## src/rtl/nec_operand_fetch.sv

```systemverilog
// nec_operand_fetch
//   Walks the instruction prefetch queue one instruction at a time and builds
//   a decoded record:
//     - prefixes
//     - opcode
//     - ModRM
//     - displacement
//     - immediate
//   Byte classification (prefix / has ModRM / immediate size) is done by an
//   external combinational classifier that looks at cls_byte in the same cycle.
//
// Ports
//   clk, reset            : clock, synchronous active-high reset
//   ce_1, ce_2            : clock enables; bytes are consumed on ce_1 only
//   set_pc, new_pc        : redirect (takes effect with ce_1 or ce_2)
//   ipq, ipq_len          : queue bytes; the byte for address A sits at
//                           ipq[A mod QUEUE_DEPTH]. ipq_len is the number of
//                           bytes available from pc.
//   cls_byte              : byte at pc, offered to the classifier
//   cls_is_prefix, cls_has_modrm, cls_imm_size : classifier answers
//   retire_op             : consumer accepts the completed record
//   pc, valid             : next byte address, record complete
//   start_pc .. imm       : record outputs
module nec_operand_fetch #(
    parameter int QUEUE_DEPTH     = 8,
    parameter int BYTES_PER_CYCLE = 2,
    parameter int MAX_PREFIX      = 4
) (
    input  logic                         clk,
    input  logic                         reset,
    input  logic                         ce_1,
    input  logic                         ce_2,
    input  logic                         set_pc,
    input  logic [15:0]                  new_pc,
    input  logic [QUEUE_DEPTH-1:0][7:0]  ipq,
    input  logic [$clog2(QUEUE_DEPTH):0] ipq_len,
    output logic [7:0]                   cls_byte,
    input  logic                         cls_is_prefix,
    input  logic                         cls_has_modrm,
    input  logic [2:0]                   cls_imm_size,
    input  logic                         retire_op,
    output logic [15:0]                  pc,
    output logic                         valid,
    output logic [15:0]                  start_pc,
    output logic [15:0]                  end_pc,
    output logic [3:0]                   length,
    output logic [3:0]                   prefix_count,
    output logic [MAX_PREFIX-1:0][7:0]   prefixes,
    output logic                         prefix_ovf,
    output logic [7:0]                   opcode,
    output logic [7:0]                   modrm,
    output logic [15:0]                  disp,
    output logic [31:0]                  imm
);

    localparam int QW = $clog2(QUEUE_DEPTH);

    typedef enum logic [1:0] {
        ST_OPCODE   = 2'd0,
        ST_MODRM    = 2'd1,
        ST_OPERANDS = 2'd2,
        ST_TERMINAL = 2'd3
    } state_t;

    // Everything that is cleared when a new instruction starts.
    typedef struct packed {
        logic [MAX_PREFIX-1:0][7:0] prefixes;
        logic [3:0]                 prefix_count;
        logic                       prefix_ovf;
        logic [7:0]                 opcode;
        logic [7:0]                 modrm;
        logic [15:0]                disp;
        logic [31:0]                imm;
        logic [1:0]                 disp_sz;
        logic [2:0]                 imm_sz;
        logic [2:0]                 opnd_cnt;   // disp+imm bytes taken so far
    } rec_t;

    state_t      state_q, state_n;
    logic [15:0] pc_q, pc_n;
    logic [15:0] start_q, start_n;
    logic [15:0] end_q, end_n;
    rec_t        rec_q, rec_n;

    logic [7:0]  byte0;
    logic [2:0]  imm_sz_in;
    logic [4:0]  avail;
    logic        take_op;
    logic [1:0]  dsz;
    logic [4:0]  rem;
    logic [4:0]  n;
    logic [3:0]  bidx;
    logic [1:0]  iidx;
    logic [15:0] qaddr;
    logic [7:0]  qbyte;

    function automatic logic [1:0] disp_size(input logic [7:0] m);
        case (m[7:6])
            2'b00:   return (m[2:0] == 3'b110) ? 2'd2 : 2'd0;
            2'b01:   return 2'd1;
            2'b10:   return 2'd2;
            default: return 2'd0;
        endcase
    endfunction

    assign byte0     = ipq[pc_q[QW-1:0]];
    assign cls_byte  = byte0;
    // Only 0/1/2/4 are meaningful; anything larger is clamped to the imm width.
    assign imm_sz_in = (cls_imm_size > 3'd4) ? 3'd4 : cls_imm_size;
    assign avail     = 5'(ipq_len);

    always_comb begin
        state_n = state_q;
        pc_n    = pc_q;
        start_n = start_q;
        end_n   = end_q;
        rec_n   = rec_q;
        take_op = 1'b0;
        dsz     = 2'd0;
        rem     = 5'd0;
        n       = 5'd0;
        bidx    = 4'd0;
        iidx    = 2'd0;
        qaddr   = 16'd0;
        qbyte   = 8'd0;

        if (set_pc && (ce_1 || ce_2)) begin
            state_n = ST_OPCODE;
            pc_n    = new_pc;
            start_n = new_pc;
            end_n   = new_pc;
            rec_n   = '0;
        end else if (ce_1) begin
            unique case (state_q)
                ST_TERMINAL: begin
                    if (retire_op) begin
                        // Start the next record and fall into opcode handling
                        // below so its first byte costs no extra cycle.
                        rec_n   = '0;
                        start_n = pc_q;
                        state_n = ST_OPCODE;
                        take_op = 1'b1;
                    end
                end
                ST_OPCODE: take_op = 1'b1;
                ST_MODRM: begin
                    if (avail != 5'd0) begin
                        dsz           = disp_size(byte0);
                        rec_n.modrm   = byte0;
                        rec_n.disp_sz = dsz;
                        pc_n          = pc_q + 16'd1;
                        end_n         = end_q + 16'd1;
                        state_n = (({1'b0, dsz} + rec_q.imm_sz) == 3'd0) ? ST_TERMINAL : ST_OPERANDS;
                    end
                end
                ST_OPERANDS: begin
                    rem = {3'b0, rec_q.disp_sz} + {2'b0, rec_q.imm_sz} - {2'b0, rec_q.opnd_cnt};
                    n   = 5'(BYTES_PER_CYCLE);
                    if (avail < n) n = avail;
                    if (rem < n)   n = rem;
                    // Disp bytes fill first, then imm; one cycle may cover both.
                    for (int k = 0; k < BYTES_PER_CYCLE; k++) begin
                        if (k < int'(n)) begin
                            bidx  = {1'b0, rec_q.opnd_cnt} + 4'(k);
                            qaddr = pc_q + 16'(k);
                            qbyte = ipq[qaddr[QW-1:0]];
                            if (bidx < {2'b00, rec_q.disp_sz}) begin
                                rec_n.disp[{bidx[0], 3'b000} +: 8] = qbyte;
                            end else begin
                                iidx = 2'(bidx - {2'b00, rec_q.disp_sz});
                                rec_n.imm[{iidx, 3'b000} +: 8] = qbyte;
                            end
                        end
                    end
                    rec_n.opnd_cnt = rec_q.opnd_cnt + n[2:0];
                    pc_n  = pc_q + {11'd0, n};
                    end_n = end_q + {11'd0, n};
                    if (n != 5'd0 && n == rem) state_n = ST_TERMINAL;
                end
                default: ;
            endcase

            if (take_op && avail != 5'd0) begin
                pc_n  = pc_q + 16'd1;
                end_n = end_q + 16'd1;
                if (cls_is_prefix) begin
                    if (rec_n.prefix_count < 4'(MAX_PREFIX)) begin
                        for (int i = 0; i < MAX_PREFIX; i++) begin
                            if (rec_n.prefix_count == 4'(i)) rec_n.prefixes[i] = byte0;
                        end
                        rec_n.prefix_count = rec_n.prefix_count + 4'd1;
                    end else begin
                        rec_n.prefix_ovf = 1'b1;
                    end
                end else begin
                    rec_n.opcode = byte0;
                    rec_n.imm_sz = imm_sz_in;
                    if (cls_has_modrm)           state_n = ST_MODRM;
                    else if (imm_sz_in == 3'd0)  state_n = ST_TERMINAL;
                    else                         state_n = ST_OPERANDS;
                end
            end
        end
    end

    always_ff @(posedge clk) begin
        if (reset) begin
            state_q <= ST_OPCODE;
            pc_q    <= 16'd0;
            start_q <= 16'd0;
            end_q   <= 16'd0;
            rec_q   <= '0;
        end else begin
            state_q <= state_n;
            pc_q    <= pc_n;
            start_q <= start_n;
            end_q   <= end_n;
            rec_q   <= rec_n;
        end
    end

    assign pc           = pc_q;
    assign valid        = (state_q == ST_TERMINAL) && !set_pc;
    assign start_pc     = start_q;
    assign end_pc       = end_q;
    assign length       = 4'(end_q - start_q);
    assign prefix_count = rec_q.prefix_count;
    assign prefixes     = rec_q.prefixes;
    assign prefix_ovf   = rec_q.prefix_ovf;
    assign opcode       = rec_q.opcode;
    assign modrm        = rec_q.modrm;
    assign disp         = rec_q.disp;
    assign imm          = rec_q.imm;

endmodule
```

## config.mk

```make
export PLATFORM = asap7
export DESIGN_NAME = nec_operand_fetch
export DESIGN_NICKNAME = d
export VERILOG_FILES = /design/src/rtl/nec_operand_fetch.sv
export SDC_FILE = /design/constraint.sdc
export NUM_CORES = 1
export LEC_CHECK = 0
export BUFFER_PORTS_ARGS = -buffer_cell BUFx2_ASAP7_75t_R
export CAP_MARGIN = 5
export CORE_ASPECT_RATIO = 0.7
export CORE_MARGIN = 0.5
export CORE_UTILIZATION = 40
export CORNER = WC
export CTS_CLUSTER_DIAMETER = 10
export CTS_CLUSTER_SIZE = 16
export DETAILED_ROUTE_END_ITERATION = 10
export RECOVER_POWER = 25
export SLEW_MARGIN = 20
export SYNTH_ARGS = -nofsm -noshare
export SYNTH_HDL_FRONTEND = slang
export SYNTH_SLANG_ARGS = --single-unit
```

## constraint.sdc

```tcl
# times in ps, capacitances in fF
create_clock -name clk -period 1160 [get_ports clk]
set_input_delay 232 -clock clk [delete_from_list [all_inputs] [get_ports clk]]
set_output_delay 232 -clock clk [all_outputs]
set_load 5 [all_outputs]
```

## Yosys cells after proc, flatten, opt, wreduce, memory -nomap -nowiden

Index checks and enable logic that the tools add are counted.

| storage, ports and cells | value |
|---|---|
| register bits | 159 |
| input port bits | 95 |
| output and inout bits | 162 |
| logic and storage cells | 170 |

| cells by class | value |
|---|---|
| add/subtract/negate cells | 17 |
| order comparisons | 10 |
| equality and inequality tests | 13 |
| shift-type cells | 8 |
| multiplexer cells | 81 |
| reductions and logical operators | 24 |

Operators by type and width:

| operator | count |
|---|---|
| $mux 48 | 5 |
| $mux 16 | 14 |
| $mux 45 | 4 |
| $mux 109 | 1 |
| $pmux 48 s2 | 1 |
| $bwmux 32 | 2 |
| $mux 32 | 2 |
| $mux 8 | 8 |
| $pmux 16 s2 | 2 |
| $shift 8x7->32 const A | 2 |
| $shiftx 8x7->32 | 2 |
| $bmux 8 s3 | 2 |
| $mux 37 | 1 |
| $mux 36 | 1 |
| $mux 5 | 7 |
| $add 16x1->16 const B | 2 |
| $add 16x5->16 | 2 |
| $bwmux 16 | 2 |
| $shift 8x6->16 const A | 2 |
| $shiftx 8x6->16 | 2 |
| $mux 2 | 12 |
| $pmux 8 s2 | 1 |
| $neg 5->7 | 2 |
| $mux 3 | 4 |
| other kinds (43) | 70 |

## Depth between registers and ports, before layout

Gate-level depths: netlist (run 1).

| depth | value |
|---|---|
| word-level depth | 19 |
| depth in mapped cells | 20 |
| mapped depth without buffers | 17 |

## Least setup slack after synthesis (run 1)

OpenSTA, ideal clock, no wires.

| path | value |
|---|---|
| path kind | register to register |
| from | register rec_q[0] (netlist bit) |
| to | register end_q[12], in the netlist end_pc[12] |
| setup time | 27.6 ps |
| arrival time | 915.6 ps |
| data required time | 1,132.4 ps |
| setup slack | 216.9 ps |
| cell stages (with the launch flop) | 19 |
| path buffers | 3 |
| period minus slack after synthesis | 943.1 ps |
| cells stage by stage | DFFHQNx1 > BUFx2 > XOR2x2 > AND2x2 > FAx1 > INVx1 > AO211x2 > OA211x2 > BUFx2 > NAND2x1 > FAx1 > INVx1 > OR5x1 > AO21x1 > OR3x1 > NAND2x1 > AO221x1 > OA211x2 > BUFx2 |

| between the ends | value |
|---|---|
| cells in the longest elaborated chain, start to end | 11 |

Ends and longest elaborated chain:

| item | RTL line | RTL |
|---|---|---|
| from (decl) | 83 | `rec_t rec_q, rec_n;` |
| from (signal assigned) | 218 | `rec_q <= rec_n;` |
| $sub 4x3->5 * | 157 | `rem = {3'b0, rec_q.disp_sz} + {2'b0, rec_q.imm_sz} - {2'b0, rec_q.opnd_cnt};` |
| $lt 5x5->1 | 160 | `if (rem < n) n = rem;` |
| $mux 5 * | 160 |  |
| $mux 5 * | 134 | `unique case (state_q)` |
| $mux 5 * | 133 | `end else if (ce_1) begin` |
| $mux 5 * | 127 | `if (set_pc && (ce_1 \|\| ce_2)) begin` |
| $add 16x5->16 * | 177 | `end_n = end_q + {11'd0, n};` |
| $pmux 16 s2 * | 134 |  |
| $mux 16 * | 183 | `if (take_op && avail != 5'd0) begin` |
| $mux 16 * | 133 |  |
| $mux 16 * | 127 |  |
| to (signal assigned) | 217 | `end_q <= end_n;` |
| to (decl) | 82 | `logic [15:0] end_q, end_n;` |

Mark *: on every way between the ends. The rest lies on a longest branch, timed or not. The select of a mux whose other input is x is not followed.
A chain may end at the register's enable or synchronous reset.

## Worst setup path in the final report (run 1)

| path | value |
|---|---|
| from | register pc_q[0], in the netlist pc[0] |
| to | output cls_byte[0] |

| between the ends | value |
|---|---|
| cells in the longest elaborated chain, start to end | 2 |

Ends and longest elaborated chain:

| item | RTL line | RTL |
|---|---|---|
| from (decl) | 80 | `logic [15:0] pc_q, pc_n;` |
| from (signal assigned) | 215 | `pc_q <= pc_n;` |
| $bmux 8 s3 | 106 | `assign byte0 = ipq[pc_q[QW-1:0]];` |
| $mux 8 (not written as such) | 106 |  |
| to (decl) | 37 | `output logic [7:0] cls_byte,` |

No other way between the ends. The select of a mux whose other input is x is not followed.

==> impl_metrics.csv, run 1 <==
group,metric,value,unit
clock_network,htreeDepth,4,
detailed_routing,wl_per_cell,2.65,microns
logic_synthesis,synth.avg_cell_area,0.112,sq um
placed_design,dpl.cell_count,1699,
clock_network,cts_resized,0,
placed_design,placed_area,177,sq um
timing,hold_viol,0,
timing,relSlewSlack,25.1,%
floorplan,io-pin-count,257,
timing,worst_slew_pin_slew,240,ps
grt,grt_pass1_wl,6.81,mm
worst_setup_path,worstSetupPathType,"reg2out",
timing,fin_setup_tns,0,ps
logic_synthesis,synth_ff_type,"DFFHQNx1",
logic_synthesis,syn_inst,1529,
placed_design,place_ws,129,ps
finish,filler_cell_count,2212,
detailed_routing,drt-initial-drc-count,366,
timing,setup_viol,0,
worst_setup_path,endpoint_kind,"output port",
logic_synthesis,ys_ff_latch,159,
clock_network,cts_buffers,17,
logic_synthesis,synth.distinct_cells,44,
detailed_routing,highest_layer,"M5",
placed_design,numPortBuffers,256,
detailed_routing,route.m4.wl,550,microns
detailed_routing,drtPass1Iterations,4,
logic_synthesis,ys_seq_area_share,27.1,%
timing,min_period,1051,ps
detailed_routing,drc,0,
floorplan,floorplan.initialDensity,40.8,%
clock_network,hold_buffers,0,
finish,drive_gt1_share,38.7,%
logic_synthesis,synth_nets,1632,
outcome,outcome,"finished, final reports clean",
timing,max_freq,0.952,GHz
grt,grt_pass1_vias,12177,
clock_network,insertion_delay,117,ps
grt,gr-total-overflow,0,
floorplan,core,419,sq um
timing,setup_slack,109,ps
clock_network,clock-sinks,159,
logic_synthesis,async_flop_share,0,%
logic_synthesis,yosys_warnings,1,
logic_synthesis,synthTopCellsByArea,"DFFHQNx1 (27%), BUFx2 (8.7%), NAND2x1 (7.0%), INVx1 (5.8%), OA211x2 (5.3%)",
detailed_routing,wirelength,4.60,mm
worst_setup_path,worstPathRequired,928,ps
logic_synthesis,yosysTopAreaCell,"DFFHQNx1",
detailed_routing,dr_wl_m3,1.95,mm
power,vdd_ir_drop_max,1.16,mV
grt,grt_start_max_net_pins,53,
worst_setup_path,cp_max_fo,39,
clock_network,root_buffer,"BUFx8",
finish,design_area,187,sq um
timing,fin_crit_sh,90.6,%
floorplan,dieArea,470,sq um
detailed_routing,num_vias,13881,
run,maxCapViolations,0,
logic_synthesis,synth_area,171,sq um
timing,drv_slew,0,
power,p_per_area,2280,nW/um^2
detailed_routing,m2_length,1.93,mm
finish,area_delta_synth_final,9.12,%
worst_setup_path,cp_data_arrival_time,819,ps
timing,fin_skew,9.31,ps
finish,diodes,0,
detailed_routing,ant_nets,0,
finish,finalNonFillerCells,1733,
detailed_routing,viasPerCell,8.01,
clock_network,post-cts-setup-buffers,0,
clock_network,cts_tree,"done",
placed_design,gp_congestion,0.592,
finish,layout.nets,1697,
grt,grt_usage,11.6,%
floorplan,die_w,25.7,microns
clock_network,clk_pin_slew,19,ps
floorplan,fp.dieH,18.3,microns
clock_network,cts_max_path_buffers,2,
timing,rsz0062_at_grt,"false",
min_path,hold_path.class,"reg2reg",
floorplan,fp-row-count,63,
placed_design,dpl.hpwl,3.44,mm
logic_synthesis,yosys.area.top_type_share,27.1,%
power,p_leak,2540,nW
worst_setup_path,start_kind,"register",
finish,regArea,46.4,sq um
finish,multi_input_comb_area,96.2,sq um
## final cells by class
type                    count  area share (%)
repair buffers            277            11.1
multi-input cells         907            51.6
clock inverters             7           0.750
clock buffers              25            4.25
well taps                 126            1.97
flip-flops and latches    159            24.9
inverters                 232            5.49
## cell usage after synthesis, drive strengths merged, types with 2 or more instances
library cell,number
AO21,93
OAI21,24
OA222,3
AO32,37
OA211,77
BUF,231
OR2,39
OA33,2
AND3,37
OA31,2
XNOR2,30
AO22,6
NOR3,2
FA,8
OA22,2
OAI22,30
AOI211,18
OR4,24
DFFHQN,159
AND5,2
OA21,76
NOR2,60
AOI21,37
AO211,4
INV,232
NAND2,137
AND2,62
AND4,9
OR5,7
XOR2,3
OR3,58
AO221,16
## metrics by stage
step	util (%)	total power (W)	hold slack, ps
after floorplan	-	0.000226	74.2
after global placement	42.1	0.000246	76.5
after detailed placement	42.3	0.000247	76.9
after CTS	44.5	0.000426	76.9
after global routing	44.5	0.000436	79.2
final	44.5	0.000425	76.5
## cell families after synthesis
logic type | synth area share [%]
buffers and inverters | 16.6
DFF | 27.1
AOI/OAI and AO/OA | 29.2
and+or+nand+nor | 23.0
xor gates and xnor gates | 3.11
adders and majority gates | 0.955
## sequential cells by signal, summed over array words and instances (netlist names)
register and cells:
imm 32, prefixes 32, disp 16, end_pc 16
pc 16, start_pc 16, modrm 8, opcode 8
rec_q 8, prefix_count 4, state_q 2, prefix_ovf 1
## power by group
part | switching (W) | internal, W
registers | 0.00000498 | 0.000133
clock network | 0.0000619 | 0.000120
logic | 0.0000636 | 0.0000393
total | 0.000130 | 0.000292
## critical path: stages (launching register included)
cell and delay (ps):
DFFHQNx3 156, BUFx2 153, NOR2x1 54, AO21x1 42
AO32x1 46, OR3x1 99, INVx2 76, BUFx2 65
## layout by cell type (no fill, tap or decap), drive strengths merged, types with 16 or more instances in the layout
| master | n |
|---|---|
| OR2 | 39 |
| AO21 | 93 |
| NAND2 | 137 |
| OAI21 | 24 |
| AOI21 | 37 |
| NOR2 | 60 |
| OR4 | 24 |
| AND2 | 62 |
| OA21 | 76 |
| AND3 | 37 |
| OAI22 | 30 |
| AOI211 | 18 |
| BUF | 302 |
| DFFHQN | 159 |
| OR3 | 58 |
| XNOR2 | 30 |
| AO32 | 37 |
| INV | 236 |
| OA211 | 77 |
| AO221 | 16 |
## layer usage
layer	up-vias	global-route usage [%]
M1	5128	-
M3	1083	19.8
M6	0	0
M2	7473	29.5
M5	0	3.05
M4	197	4.66
M7	-	0
## final timing paths
kind,startpoint,endpoint,slack [ps],cells after the start
setup / recovery,pc[0],cls_byte[0],109,7
hold / removal,imm[1],imm[1],77,1
setup reg to reg,rec_q[0],end_pc[15],111,15
hold reg to reg,imm[1],imm[1],77,1
(Power assumes the default switching activity.)
==> run 2, diff against run 1 <==
--- a/config.mk
+++ b/config.mk
@@ -14,7 +14,7 @@
 export CTS_CLUSTER_DIAMETER = 10
 export CTS_CLUSTER_SIZE = 16
 export DETAILED_ROUTE_END_ITERATION = 10
-export RECOVER_POWER = 25
+export RECOVER_POWER = 50
 export SLEW_MARGIN = 20
 export SYNTH_ARGS = -nofsm -noshare
 export SYNTH_HDL_FRONTEND = slang
==> constraint.sdc (replaced) <==
# times in ps, capacitances in fF
create_clock -name clk -period 1278 [get_ports clk]
set_input_delay 255.6 -clock clk [delete_from_list [all_inputs] [get_ports clk]]
set_output_delay 255.6 -clock clk [all_outputs]
set_load 5 [all_outputs]
==> run 2 against run 1 <==
  * Highest routed layer is now M6
  * Non-clock buffer count is 1 lower
  * Critical path type is now reg2reg
  * Total power is 17% lower
  * Clock skew is 5.6 ps higher
  * Largest cell class unchanged
==> impl_metrics.csv, run 2 (synthesis results as in run 1) <==
group,metric,value,unit
power,p_clk_share,37.4,%
timing,rsz0062_at_grt,"false",
power,swShare,33.2,%
timing,fin_setup_tns,0,ps
finish,regArea,46.4,sq um
timing,max_freq,0.954,GHz
clock_network,cts_max_path_buffers,2,
power,p_leak,2510,nW
timing,min_period,1048,ps
grt,grt_usage,11.4,%
detailed_routing,route.m4.wl,515,microns
clock_network,hold_buffers,0,
floorplan,dieArea,470,sq um
floorplan,die_w,25.7,microns
timing,setup_viol,0,
placed_design,dpl.cell_count,1696,
finish,filler_cell_count,2189,
min_path,hold_path.class,"reg2reg",
detailed_routing,drc,0,
worst_setup_path,start_kind,"register",
finish,layout_commonest_cell,"BUFx2",
finish,multi_input_comb_area,96.2,sq um
placed_design,placed_area,177,sq um
finish,layout_common_cells,"BUFx2 (271), INVx1 (225), DFFHQNx1 (158)",
finish,diodes,0,
worst_setup_path,worstPathRequired,1367,ps
run,maxCapViolations,0,
detailed_routing,drt-initial-drc-count,364,
finish,layout.nets,1696,
detailed_routing,viasPerCell,8.03,
floorplan,io-pin-count,257,
power,p_per_area,1920,nW/um^2
detailed_routing,wirelength,4.55,mm
worst_setup_path,cp_data_arrival_time,1137,ps
power,power.switching,0.000118,W
placed_design,numPortBuffers,256,
floorplan,fp-row-count,63,
timing,worst_slew_pin_slew,244,ps
floorplan,fp.dieH,18.3,microns
worst_setup_path,worstSetupPathType,"reg2reg",
power,power,0.000354,W
clock_network,cts_buffers,17,
timing,fin_skew,14.9,ps
detailed_routing,drtPass1Iterations,4,
finish,finalNonFillerCells,1732,
clock_network,root_buffer,"BUFx8",
grt,grt_pass1_wl,6.73,mm
clock_network,clk_pin_slew,19,ps
power,combPwrFrac,27.2,%
clock_network,insertion_delay,122,ps
grt,grt_start_max_net_pins,107,
timing,hold_slack,77.5,ps
power,power_frac_seq,35.4,%
grt,gr-total-overflow,0,
timing,fin_crit_sh,82.0,%
detailed_routing,dr_wl_m3,1.95,mm
floorplan,core,419,sq um
power,intPower,0.000234,W
clock_network,cts_resized,0,
worst_setup_path,endpoint_kind,"register",
placed_design,gp_congestion,0.590,
finish,design_area,185,sq um
timing,drv_slew,0,
finish,area_delta_synth_final,8.18,%
detailed_routing,ant_nets,0,
timing,relSlewSlack,23.8,%
detailed_routing,m2_length,1.91,mm
clock_network,htreeDepth,4,
power,vdd_ir_drop_max,0.890,mV
finish,drive_gt1_share,38.7,%
clock_network,clock-sinks,159,
grt,grt_pass1_vias,12002,
worst_setup_path,cp_max_fo,11,
timing,hold_viol,0,
clock_network,cts_tree,"done",
detailed_routing,num_vias,13915,
placed_design,dpl.hpwl,3.39,mm
outcome,outcome,"finished, final reports clean",
clock_network,post-cts-setup-buffers,0,
detailed_routing,wl_per_cell,2.63,microns
floorplan,floorplan.initialDensity,40.8,%
run 2: worst max-delay path, cell delays in order (launching register included):
cell,delay [ps]
DFFHQNx1,122
INVx2,45
FAx1,86
INVx1,32
FAx1,118
INVx1,50
AO211x2,72
OA211x2,68
NAND2x1,28
FAx1,48
INVx1,23
OR5x1,85
AO21x1,67
OR5x1,81
XNOR2x2,43
OA21x2,37
NOR2x1,15
run 2: area by class of cell:
cell class                      instances  area share, %
Multi-Input combinational cell        907           52.0
Clock buffer                           19           2.97
Tap cell                              126           1.99
Clock inverter                         13           1.02
Timing Repair Buffer                  276           11.4
Sequential cell                       159           25.1
Inverter                              232           5.54
run 2: power by group through the flow:
stage                     Sequential, W  Combinational [W]  Clock [W]
after floorplan                0.000128          0.0000773          0
after global placement         0.000129          0.0000944          0
after detailed placement       0.000129          0.0000949          0
after CTS                      0.000125          0.0000950   0.000134
after global routing           0.000126           0.000100   0.000138
final                          0.000125          0.0000964   0.000133
run 2: path summary, 6_finish.rpt:
| check | startpoint | end | slack [ps] | cells past startpoint |
|---|---|---|---|---|
| max | rec_q[7] | end_pc[15] | 230 | 16 |
| min | imm[1] | imm[1] | 78 | 1 |
| max reg2reg | rec_q[7] | end_pc[15] | 230 | 16 |
| min reg2reg | imm[1] | imm[1] | 78 | 1 |
run 2: stage by stage:
step / util, % / setup WS, ps
global route: 44.2 / 190
finish: 44.2 / 230
floorplan: - / 335
CTS: 43.9 / 240
global placement: 42.1 / 263
detailed placement: 42.1 / 241
run 2: layer usage:
layer	track usage, %	part of all wire (%)	vias to the layer above
M2	29.1	42	7602
M5	3.30	3.8	2
M6	0	0.066	0
M3	19.7	43	983
M1	-	-	5126
M7	0	0	-
M4	4.35	11	202
==> run 3, diff against run 2 <==
==> constraint.sdc (replaced) <==
# times in ps, capacitances in fF
create_clock -name clk -period 860 [get_ports clk]
set_input_delay 172 -clock clk [delete_from_list [all_inputs] [get_ports clk]]
set_output_delay 172 -clock clk [all_outputs]
set_load 5 [all_outputs]
==> run 3 against run 2 <==
  * The run now ends with setup timing unresolved
  * Setup slack got worse by 240 ps
  * First-iteration DRC count decreased by 17%
  * Register-to-register slack got worse by 240 ps
  * Critical path type unchanged
  * Highest routed layer unchanged
==> impl_metrics.csv, run 3 (synthesis results as in run 1) <==
group,metric,value,unit
timing,fin_skew,9.21,ps
grt,gr-total-overflow,0,
finish,fin_util,45.0,%
placed_design,numPortBuffers,256,
floorplan,fp-row-count,63,
clock_network,root_buffer,"BUFx8",
finish,design_area,188,sq um
detailed_routing,drt-initial-drc-count,301,
outcome,outcome,"finished, violations left",
timing,hold_slack,75.9,ps
power,intPower,0.000358,W
power,combPwrFrac,26.6,%
detailed_routing,wl_per_cell,2.61,microns
grt,grt_pass1_vias,12342,
power,p_clk_share,39.4,%
timing,hold_viol,0,
clock_network,clk_pin_slew,22,ps
timing,worst_slew_pin_slew,252,ps
power,p_leak,2570,nW
detailed_routing,wirelength,4.61,mm
floorplan,die_w,25.7,microns
min_path,hold_path.class,"reg2reg",
run,maxCapViolations,0,
floorplan,fp.dieH,18.3,microns
detailed_routing,drc,0,
timing,drv_slew,0,
placed_design,placed_area,179,sq um
floorplan,io-pin-count,257,
finish,area_delta_synth_final,10.2,%
finish,diodes,0,
finish,layout_common_cells,"BUFx2 (298), INVx1 (224), DFFHQNx1 (158)",
placed_design,place_ws,-7.49,ps
finish,filler_cell_count,2172,
power,swShare,33.8,%
timing,setup_slack,-7.24,ps
worst_setup_path,endpoint_kind,"register",
floorplan,floorplan.initialDensity,40.8,%
power,vdd_ir_drop_max,1.39,mV
placed_design,dpl.hpwl,3.47,mm
timing,fin_crit_sh,101,%
finish,layout_commonest_cell,"BUFx2",
detailed_routing,ant_nets,0,
placed_design,gp_congestion,0.581,
timing,max_freq,1.15,GHz
clock_network,cts_tree,"done",
timing,setup_viol,3,
clock_network,clock-sinks,159,
timing,rsz0062_at_grt,"true",
grt,grt_pass1_wl,6.84,mm
detailed_routing,num_vias,13887,
floorplan,core,419,sq um
worst_setup_path,r2r_slack,-7,ps
clock_network,insertion_delay,115,ps
grt,grt_usage,11.5,%
detailed_routing,drtPass1Iterations,4,
worst_setup_path,start_kind,"register",
floorplan,dieArea,470,sq um
finish,drive_gt1_share,40.1,%
worst_setup_path,worstPathRequired,942,ps
timing,min_period,867,ps
clock_network,cts_buffers,17,
power,p_per_area,2890,nW/um^2
clock_network,cts_max_path_buffers,2,
worst_setup_path,worstSetupPathType,"reg2reg",
worst_setup_path,cp_max_fo,3,
power,power.switching,0.000184,W
finish,layout.nets,1729,
worst_setup_path,cp_data_arrival_time,949,ps
detailed_routing,viasPerCell,7.87,
outcome,violations,"setup timing",
clock_network,htreeDepth,4,
power,power_frac_seq,34.1,%
timing,relSlewSlack,21.4,%
grt,grt_start_max_net_pins,78,
power,power,0.000544,W
## run 3: cell count changes in the layout (fill, tap and decap cells not counted), sizes merged
cell,before,now
CKINVDC,3,7
INV,242,239
BUF,295,327
## run 3: metal layers
| metal | vias up | wire length (microns) | global-route usage [%] |
|---|---|---|---|
| M7 | - | 0 | 0 |
| M5 | 7 | 141 | 2.73 |
| M3 | 993 | 1990 | 20.2 |
| M6 | 0 | 8 | 0 |
| M1 | 5194 | - | - |
| M4 | 194 | 520 | 4.35 |
| M2 | 7499 | 1950 | 29.5 |
## run 3: area by class of cell
class / instances / area, sq um / area share (%)
clock inverter: 14 / 3.06 / 1.63
tap: 126 / 3.67 / 1.95
inverter: 232 / 10.3 / 5.46
timing repair buffer: 309 / 22.9 / 12.2
sequential: 159 / 46.4 / 24.6
clock buffer: 18 / 5.74 / 3.05
multi-input combinational: 907 / 96.3 / 51.1
## run 3: path summary, 6_finish.rpt
check,startpoint,endpoint,cells after the start
max,rec_q[7],pc[11],16
min,imm[1],imm[1],1
max reg2reg,rec_q[7],pc[11],16
min reg2reg,imm[1],imm[1],1
## run 3: what timing repair did
action                                  4_1_cts  5_1_grt
resized for setup                             2        4
setup buffers                                 2        5
hold buffers                                  0        0
endpoints found under the setup margin        8       20
hold endpoints to repair                      0        0
pin swaps                                     8       16
## run 3: stage by stage
stage	TNS, ps	cells
floorplan	-92.4	1529
global placement	0	1724
detailed placement	-13.1	1726
CTS	-8.19	1760
global route	-272	1765
finish	-11.8	1765
## run 3: worst max-delay path, cell delays in order (launching register included)
cell,delay [ps]
DFFHQNx1,87
INVx2,26
FAx1,67
INVx1,28
FAx1,101
INVx1,44
AO211x2,45
OA211x2,53
NAND2x1,23
FAx1,39
INVx1,23
OR3x1,59
AO21x1,43
OR5x1,81
OR3x1,50
XNOR2x2,42
OAI22x1,21
## run 3: power groups by stage
stage / clock (W) / sequential, W / combinational [W]
2_1_floorplan: 0 / 0.000190 / 0.000114
3_3_place_gp: 0 / 0.000191 / 0.000143
3_5_place_dp: 0 / 0.000191 / 0.000144
4_1_cts: 0.000216 / 0.000185 / 0.000144
5_1_grt: 0.000221 / 0.000186 / 0.000151
6_report: 0.000214 / 0.000185 / 0.000145
